### config.mk
export PLATFORM = asap7
export DESIGN_NAME = rca_pipe_addsub
export DESIGN_NICKNAME = d
export VERILOG_FILES = /design/src/rtl/rca_pipe_addsub.sv
export SDC_FILE = /design/constraint.sdc
export NUM_CORES = 1
export LEC_CHECK = 0
export BUFFER_PORTS_ARGS = -buffer_cell BUFx4_ASAP7_75t_R
export CAP_MARGIN = 40
export CORE_MARGIN = 1.5
export CORE_UTILIZATION = 54
export CORNER = TC
export CTS_BUF_LIST = BUFx8_ASAP7_75t_R BUFx16f_ASAP7_75t_R
export CTS_CLUSTER_SIZE = 20
export DETAILED_ROUTE_END_ITERATION = 12
export HOLD_SLACK_MARGIN = 10.0
export PLACE_DENSITY = 0.83
export SYNTH_ARGS = -nofsm -noshare
export SYNTH_HDL_FRONTEND = slang
export SYNTH_SLANG_ARGS = --single-unit
export TNS_END_PERCENT = 5
### constraint.sdc
# times in ps, capacitances in fF
create_clock -name clk -period 360 [get_ports clk]
set_input_delay 18 -clock clk [delete_from_list [all_inputs] [get_ports clk]]
set_output_delay 18 -clock clk [all_outputs]
set_load 5 [all_outputs]
### src/rtl/rca_pipe_addsub.sv
// Pipelined ripple-carry adder/subtractor. Each stage ripples one WIDTH/STAGES-bit segment per
// clock, carrying the untouched upper operand bits and the finished lower sum bits alongside.
module rca_pipe_addsub #(
  parameter int WIDTH  = 32,
  parameter int STAGES = 4
) (
  input  logic             clk,
  input  logic             rst_n,
  input  logic             in_valid,
  output logic             in_ready,
  input  logic [WIDTH-1:0] a,
  input  logic [WIDTH-1:0] b,
  input  logic             cin,
  input  logic             sub,
  output logic             out_valid,
  input  logic             out_ready,
  output logic [WIDTH-1:0] sum,
  output logic             cout,
  output logic             ovf
);
  localparam int SEG  = WIDTH / STAGES;
  localparam int LAST = STAGES - 1;

  if (WIDTH < 2 || STAGES < 1 || (WIDTH % STAGES) != 0) begin : g_bad_params
    $error("rca_pipe_addsub: WIDTH must be >= 2 and an exact multiple of STAGES >= 1");
  end

  // Handshake: a beat enters on in_valid && in_ready and leaves on out_valid && out_ready.
  // The whole pipe (bubbles included) moves as one, so it only holds while a presented result
  // is refused; in_ready is therefore a combinational function of out_valid/out_ready.
  logic advance;
  logic out_valid_q;

  assign advance  = !out_valid_q || out_ready;
  assign in_ready = advance;

  // Subtraction is a + ~b + ~cin, so a borrow-in clears the injected carry.
  logic [WIDTH-1:0] b_eff;
  logic             c0;

  assign b_eff = sub ? ~b : b;
  assign c0    = sub ? ~cin : cin;

  for (genvar k = 0; k < STAGES; k++) begin : g_stg
    localparam int LO  = k * SEG;
    localparam int REM = WIDTH - LO;

    logic [REM-1:0]    a_in;
    logic [REM-1:0]    b_in;
    logic              c_in;
    logic              v_in;
    logic [SEG:0]      seg_res;
    logic [LO+SEG-1:0] s_done;

    assign seg_res = {1'b0, a_in[SEG-1:0]} + {1'b0, b_in[SEG-1:0]} + {{SEG{1'b0}}, c_in};

    if (k == 0) begin : g_head
      assign a_in   = a;
      assign b_in   = b_eff;
      assign c_in   = c0;
      assign v_in   = in_valid;
      assign s_done = seg_res[SEG-1:0];
    end else begin : g_body
      logic [REM-1:0] a_q;
      logic [REM-1:0] b_q;
      logic [LO-1:0]  s_q;
      logic           c_q;
      logic           v_q;

      // Data only loads for real beats so bubbles leave no toggling behind them.
      always_ff @(posedge clk or negedge rst_n) begin
        if (!rst_n) begin
          a_q <= '0;
          b_q <= '0;
          s_q <= '0;
          c_q <= 1'b0;
          v_q <= 1'b0;
        end else if (advance) begin
          v_q <= g_stg[k-1].v_in;
          if (g_stg[k-1].v_in) begin
            a_q <= g_stg[k-1].a_in[REM+SEG-1:SEG];
            b_q <= g_stg[k-1].b_in[REM+SEG-1:SEG];
            s_q <= g_stg[k-1].s_done;
            c_q <= g_stg[k-1].seg_res[SEG];
          end
        end
      end

      assign a_in   = a_q;
      assign b_in   = b_q;
      assign c_in   = c_q;
      assign v_in   = v_q;
      assign s_done = {seg_res[SEG-1:0], s_q};
    end
  end

  // The last segment's ripple lands directly in the output registers.
  logic [WIDTH-1:0] sum_d;
  logic             cout_d;
  logic             ovf_d;
  logic             a_msb;
  logic             b_msb;
  logic [WIDTH-1:0] sum_q;
  logic             cout_q;
  logic             ovf_q;

  assign a_msb  = g_stg[LAST].a_in[SEG-1];
  assign b_msb  = g_stg[LAST].b_in[SEG-1];
  assign sum_d  = g_stg[LAST].s_done;
  assign cout_d = g_stg[LAST].seg_res[SEG];
  assign ovf_d  = (a_msb == b_msb) && (sum_d[WIDTH-1] != a_msb);

  // Result fields hold their last delivered value across bubbles.
  always_ff @(posedge clk or negedge rst_n) begin
    if (!rst_n) begin
      out_valid_q <= 1'b0;
      sum_q       <= '0;
      cout_q      <= 1'b0;
      ovf_q       <= 1'b0;
    end else if (advance) begin
      out_valid_q <= g_stg[LAST].v_in;
      if (g_stg[LAST].v_in) begin
        sum_q  <= sum_d;
        cout_q <= cout_d;
        ovf_q  <= ovf_d;
      end
    end
  end

  assign out_valid = out_valid_q;
  assign sum       = sum_q;
  assign cout      = cout_q;
  assign ovf       = ovf_q;

endmodule

==> results.py, run 1 <==
metrics = {
    "worst_setup_path": {
        "arrival_ps": 427,
        "path_cells": "INVx2 > FAx1 > INVx1 > FAx1 > MAJx2 > MAJx2 > MAJx2 > MAJx2 > MAJx2 > AO221x1 > INVx1",
        "path_delay_family": "adder cells",
        "cp.depth": 11,
        "reg2reg_from": "g_stg[1].a_in[0]",
        "crit_end": "g_stg[2].c_in",
        "r2r_cells": 11,
        "crit_path_max_fanout": 2,
        "start_kind": "register",
        "crit_start": "g_stg[1].a_in[0]",
        "critPathRequiredTime_ps": 417,
        "path_common_cell": "MAJx2",
        "cp-end-kind": "register",
        "rr_endpoint": "g_stg[2].c_in",
        "critical_path.max_stage_delay_ps": 61,
        "crit_type": "register to register",
        "r2r_slack_ps": -10,
        "crit_slowest_cell": "DFFASRHQNx1",
        "path_buf_inv": 3,
    },
    "route": {
        "drc": 0,
        "drt-m2-wl_um": 938,
        "routed_wl_um": 2474,
        "initialDrtViolationCount": 232,
        "via_count": 8893,
        "first_pass_iters": 6,
        "routed-wl-m4_um": 220,
        "drt-wirelength-per-cell_um": 1.746,
        "drt-vias-per-instance": 6.276,
        "m3_length_um": 1231,
        "antenna_left": 0,
    },
    "timing": {
        "relSlewSlack_pct": 59.12,
        "skew_ps": 6.965,
        "post-route-worst-setup-slack_ps": -9.800,
        "drv_slew": 0,
        "finalSetupTns_ps": -17.30,
        "rsz0062_at_grt": "yes",
        "post-route-min-period_ps": 369.8,
        "timing.hold.ws_ps": 11.87,
        "setup_viol": 3,
        "finalCritPeriodShare_pct": 102.7,
        "worst_pin_slew_ps": 130.8,
        "final_hold_viol_count": 0,
        "fmaxAchievable_mhz": 2704,
    },
    "synthesis": {
        "synth_area_um2": 139.9,
        "yosysUniqueCellTypes": 34,
        "synth_seq_cells": 185,
        "ys_warn_count": 1,
        "avgSynthCellArea_um2": 0.1605,
        "yosysSeqAreaShare_pct": 50.12,
        "synth_area_leader_cell": "DFFASRHQNx1",
        "yosys-top-cells-area": "DFFASRHQNx1, OA21x2, AOI21x1",
        "synthCells": 872,
        "synth.top_cell.area_share_pct": 50.12,
    },
    "place": {
        "place_ws_ps": -4.512,
        "dpl.cell_count": 1253,
        "port_buffers": 105,
        "placed_cell_area_um2": 160.8,
        "hpwl_um": 1739,
        "routabilityCongestion": 0.5363,
    },
    "run_status": {
        "violations": "setup timing",
        "outcome": "finished, violations left",
    },
    "cells_and_area": {
        "multi_input_area_um2": 62.74,
        "area_growth_pct": 26.89,
        "fillers": 1170,
        "layoutNonFillerInstCount": 1417,
        "num-nets-final": 1365,
        "antennaDiodeCount": 0,
        "final_area_um2": 177.6,
        "fin_util_pct": 69.50,
        "drive_gt1_share_pct": 45.34,
        "regArea_um2": 70.13,
        "final_cell_mix": "DFFASRHQNx1, TIEHIx1, BUFx2",
    },
    "pwr": {
        "power_mw": 3.263,
        "peakVddDrop_v": 0.009594,
        "power.density_nw_per_um2": 18380,
        "p_leak_nw": 125.8,
    },
    "cts": {
        "cts_made_buffers": 17,
        "cts_tree": "done",
        "clkTransAtPathRegs_ps": 16,
        "clk-insertion-delay-late_ps": 79,
        "h-tree-depth": 4,
        "cts_buffer_depth": 2,
        "root_buffer": "BUFx8",
        "cts_sinks": 185,
    },
    "die": {
        "fp.dieArea_um2": 364.7,
        "fp.dieH_um": 19.10,
        "core_um2": 255.5,
        "placementRows": 59,
        "ios": 106,
        "start_util_pct": 54.77,
        "die_w_um": 19.10,
    },
    "global_routing": {
        "grtUsageTotal_pct": 8.434,
        "grt_overflow": 0,
        "grt_pass1_wl_um": 4102,
        "grt_start_max_net_pins": 73,
        "grt_pass1_vias": 8347,
    },
    "job": {
        "drv_cap": 0,
    },
    "min_path": {
        "hold_path.class": "input pin to asynchronous set/reset pin",
    },
}
## routing by layer
metal / up-vias / global-route usage, %
M6: 0 / 0
M3: 482 / 16.85
M2: 4892 / 19.74
M5: 2 / 2.585
M4: 82 / 2.287
M1: 3435 / -
M7: - / 0
## synthesized netlist by cell type
cell,number
AND3x1,8
DFFASRHQNx1,185
OR3x1,5
NOR2x1,31
BUFx6f,2
AOI22x1,3
OAI21x1,5
AOI211x1,1
AO22x2,1
TIEHIx1,1
BUFx2,44
FAx1,8
AO211x2,2
OA21x2,86
INVx2,1
BUFx12f,1
AO21x1,39
OAI22x1,1
AO22x1,1
AO221x1,8
XOR2x2,45
OA22x2,3
AND2x2,76
MAJx2,32
NAND2x1,90
AOI21x1,71
XNOR2x1,2
AND4x2,1
OA211x2,2
OR2x2,12
BUFx3,2
XNOR2x2,33
AO32x1,1
INVx1,69
## power breakdown
group | internal, mW | switching [mW] | total (mW)
clock network | 0.341 | 0.258 | 0.599
registers | 0.984 | 0.223 | 1.21
logic | 0.790 | 0.667 | 1.46
total | 2.11 | 1.15 | 3.26
## cell families (layout without fill, tap and decap cells)
logic type / after synthesis / in the layout / synth area share, %
flip-flops: 185 / 185 / 50.12
AO/OA/AOI/OAI: 224 / 224 / 17.52
other: 1 / 185 / 0.03126
adder cells (fa/ha/maj): 40 / 40 / 4.168
XOR/XNOR: 80 / 80 / 9.190
buffers and inverters: 119 / 362 / 5.012
AND/OR/NAND/NOR: 223 / 223 / 13.96
## state kept, by name, summed over array words and instances, names as in the netlist
register	count
out_valid	1
sum	32
g_stg.g_body.v_q	3
g_stg.b_in	48
g_stg.c_in	3
g_stg.a_in	48
g_stg.g_body.s_q	48
cout	1
ovf	1
## how the worst min path moves through the flow
stage / startpoint / endpoint / depth (start not counted)
6_report: rst_n / g_stg[3].a_in[4] / 5
5_1_grt: rst_n / g_stg[1].a_in[5] / 5
4_1_cts: b[7] / g_stg[1].c_in / 4
3_5_place_dp: rst_n / sum[25] / 1
2_1_floorplan: rst_n / cout / 0
3_3_place_gp: rst_n / sum[27] / 1
## timing repair
item	4_1_cts	5_1_grt
hold endpoints to repair	116	0
endpoints found under the setup margin	3	6
setup buffers	2	0
pin swaps	2	6
hold buffers	131	0
cloned	0	0
## final cells by class
class | count | share of cell area (%)
Clock buffer | 18 | 3.088
Timing Repair Buffer | 261 | 13.04
Clock inverter | 13 | 0.7801
Multi-Input combinational cell | 567 | 35.33
Sequential cell | 185 | 39.50
Tie cell | 185 | 4.557
Inverter | 70 | 1.765
Tap cell | 118 | 1.938
## worst register-to-register path, stage delays in order, from the launching register on
cell,delay [ps]
DFFASRHQNx1,61
INVx2,16
FAx1,27
INVx1,23
FAx1,26
MAJx2,36
MAJx2,32
MAJx2,30
MAJx2,31
MAJx2,28
AO221x1,28
INVx1,10
Power figures use the tool's default switching activity.
==> run 2: changes to the inputs <==
- CORE_UTILIZATION: 54 -> 60
- PLACE_DENSITY: 0.83 -> 0.87
- clock period: 360 -> 370 ps (I/O delays scaled with it)
==> run 2 against run 1 <==
  * The run still ends with setup timing unresolved
  * Combinational power fell by 3%
  * Sequential power barely moved
  * Via count up 2.7%
  * Global-route usage up 0.93 points
  * Clock skew shrank 0.16 ps
  * Sequential cell count did not move
  * Power decreased by 2.6%
  * Non-clock buffer count decreased by 5
  * Setup slack improved by 2.6 ps
  * Worst hold slack worse by 0.92 ps
  * First-iteration DRC count fell by 11%
==> results.py, run 2 (same netlist as run 1, synthesis figures left out) <==
metrics = {
    "run_status": {
        "outcome": "finished, violations left",
        "violations": "setup timing",
    },
    "cts": {
        "cts_sinks": 185,
        "root_buffer": "BUFx8",
        "clkTransAtPathRegs_ps": 14,
        "cts_tree": "done",
        "cts_buffer_depth": 2,
        "cts_made_buffers": 17,
        "clk-insertion-delay-late_ps": 79,
        "h-tree-depth": 4,
    },
    "worst_setup_path": {
        "path_common_cell": "MAJx2",
        "path_cells": "INVx2 > FAx1 > INVx1 > FAx1 > MAJx2 > MAJx2 > MAJx2 > MAJx2 > MAJx2 > AO221x1 > INVx1",
        "crit_path_max_fanout": 2,
        "crit_type": "register to register",
        "critical_path.max_stage_delay_ps": 63,
        "cp-end-kind": "register",
        "arrival_ps": 434,
        "critPathRequiredTime_ps": 427,
        "start_kind": "register",
        "path_delay_family": "adder cells",
        "path_buf_inv": 3,
        "crit_slowest_cell": "DFFASRHQNx1",
    },
    "timing": {
        "post-route-worst-setup-slack_ps": -7.161,
        "worst_pin_slew_ps": 185.4,
        "post-route-min-period_ps": 377.2,
        "finalCritPeriodShare_pct": 101.9,
        "final_hold_viol_count": 0,
        "setup_viol": 2,
        "relSlewSlack_pct": 42.06,
        "rsz0062_at_grt": "yes",
        "drv_slew": 0,
        "skew_ps": 6.806,
        "fmaxAchievable_mhz": 2651,
        "finalSetupTns_ps": -9.366,
    },
    "place": {
        "hpwl_um": 1715,
        "port_buffers": 105,
        "placed_cell_area_um2": 159.8,
        "routabilityCongestion": 0.5460,
        "dpl.cell_count": 1240,
    },
    "global_routing": {
        "grt_overflow": 0,
        "grt_pass1_vias": 8471,
        "grt_start_max_net_pins": 86,
        "grt_pass1_wl_um": 4192,
        "grtUsageTotal_pct": 9.364,
    },
    "cells_and_area": {
        "fin_util_pct": 76.96,
        "final_area_um2": 177.2,
        "drive_gt1_share_pct": 45.17,
        "final_cell_mix": "DFFASRHQNx1, TIEHIx1, BUFx2",
        "num-nets-final": 1360,
        "antennaDiodeCount": 0,
        "layoutNonFillerInstCount": 1407,
        "area_growth_pct": 26.63,
    },
    "route": {
        "drt-vias-per-instance": 6.494,
        "via_count": 9137,
        "routed-wl-m4_um": 261,
        "drt-wirelength-per-cell_um": 1.832,
        "m3_length_um": 1314,
        "antenna_left": 0,
        "routed_wl_um": 2577,
        "drc": 0,
        "drt-m2-wl_um": 892,
        "first_pass_iters": 4,
        "initialDrtViolationCount": 206,
    },
    "pwr": {
        "p_leak_nw": 124.8,
        "power.density_nw_per_um2": 17940,
        "peakVddDrop_v": 0.007971,
        "power_mw": 3.179,
    },
    "die": {
        "core_um2": 230.2,
        "fp.dieArea_um2": 333.8,
        "ios": 106,
        "fp.dieH_um": 18.27,
        "placementRows": 56,
        "die_w_um": 18.27,
        "start_util_pct": 60.77,
    },
    "min_path": {
        "hold_path.class": "input pin to register",
    },
    "job": {
        "drv_cap": 0,
    },
}
## run 2: cell count changes in the layout (fill, tap and decap cells not counted)
cell / previous run / this run
BUFx3: 16 / 11
BUFx2: 130 / 133
INVx4: 2 / 5
INVx6: 3 / 0
BUFx10: 1 / 0
BUFx6f: 8 / 7
CKINVDCx5p33: 1 / 2
CKINVDCx6p67: 0 / 1
INVx2: 8 / 7
INVx8: 1 / 0
## run 2: final cells by class
cell class              instances  area (µm²)
tie cells                     185       8.092
fillers                       945       53.06
clock buffers                  19       5.657
multi-input cells             567       62.74
flip-flops and latches        185       70.13
inverters                      70       3.135
well taps                     112       3.266
clock inverters                13       1.764
repair buffers                256       22.41
## run 2: worst paths after layout
kind	slack, ps	end	from	cells after the start
worst max-delay path	-7	g_stg[2].c_in	g_stg[1].c_in	11
worst min-delay path	11	g_stg[1].b_in[8]	b[16]	4
worst max register to register	-7	g_stg[2].c_in	g_stg[1].c_in	11
worst min register to register	57	g_stg[2].g_body.s_q[6]	g_stg[2].g_body.s_q[6]	1
max in group asynchronous	272	g_stg[2].b_in[4]	rst_n	6
min in group asynchronous	27	g_stg[3].a_in[4]	rst_n	6
## run 2: through the flow
step / hold WS (ps) / setup WS, ps
final: 10.95 / -7.161
after global routing: 9.970 / -17.65
after detailed placement: 28.33 / 5.808
after CTS: 10.01 / -1.487
after global placement: 28.42 / 10.02
after floorplan: -2.663 / 4.946
## run 2: timing repair
action	CTS	global route
resized for setup	1	3
hold buffers	131	2
pin swaps	1	4
setup endpoints to repair	3	3
endpoints found under the hold margin	95	3
setup buffers	1	1
## run 2: worst reg2reg max path, delay by kind of cell (launching register included)
| kind | cells | stage delay, ps |
|---|---|---|
| adder cells (fa/ha/maj) | 7 | 214 |
| AO/OA/AOI/OAI | 1 | 29 |
| flip-flops | 1 | 63 |
| buffers and inverters | 3 | 49 |
## run 2: where the power goes
part / internal (mW) / total (mW) / leakage (nW) / switching, mW
Sequential: 0.957 / 1.18 / 34.8 / 0.219
Combinational: 0.758 / 1.41 / 79.8 / 0.654
Clock: 0.339 / 0.591 / 10.2 / 0.252
Total: 2.06 / 3.18 / 125 / 1.12
## run 2: layer usage
metal | global-route usage, % | share of wire [%] | up-vias
M1 | - | - | 3426
M2 | 21.36 | 35 | 5008
M3 | 18.94 | 51 | 616
M4 | 2.390 | 10 | 87
M5 | 3.291 | 4.2 | 0
M6 | 0 | 0 | 0
M7 | 0 | 0 | -
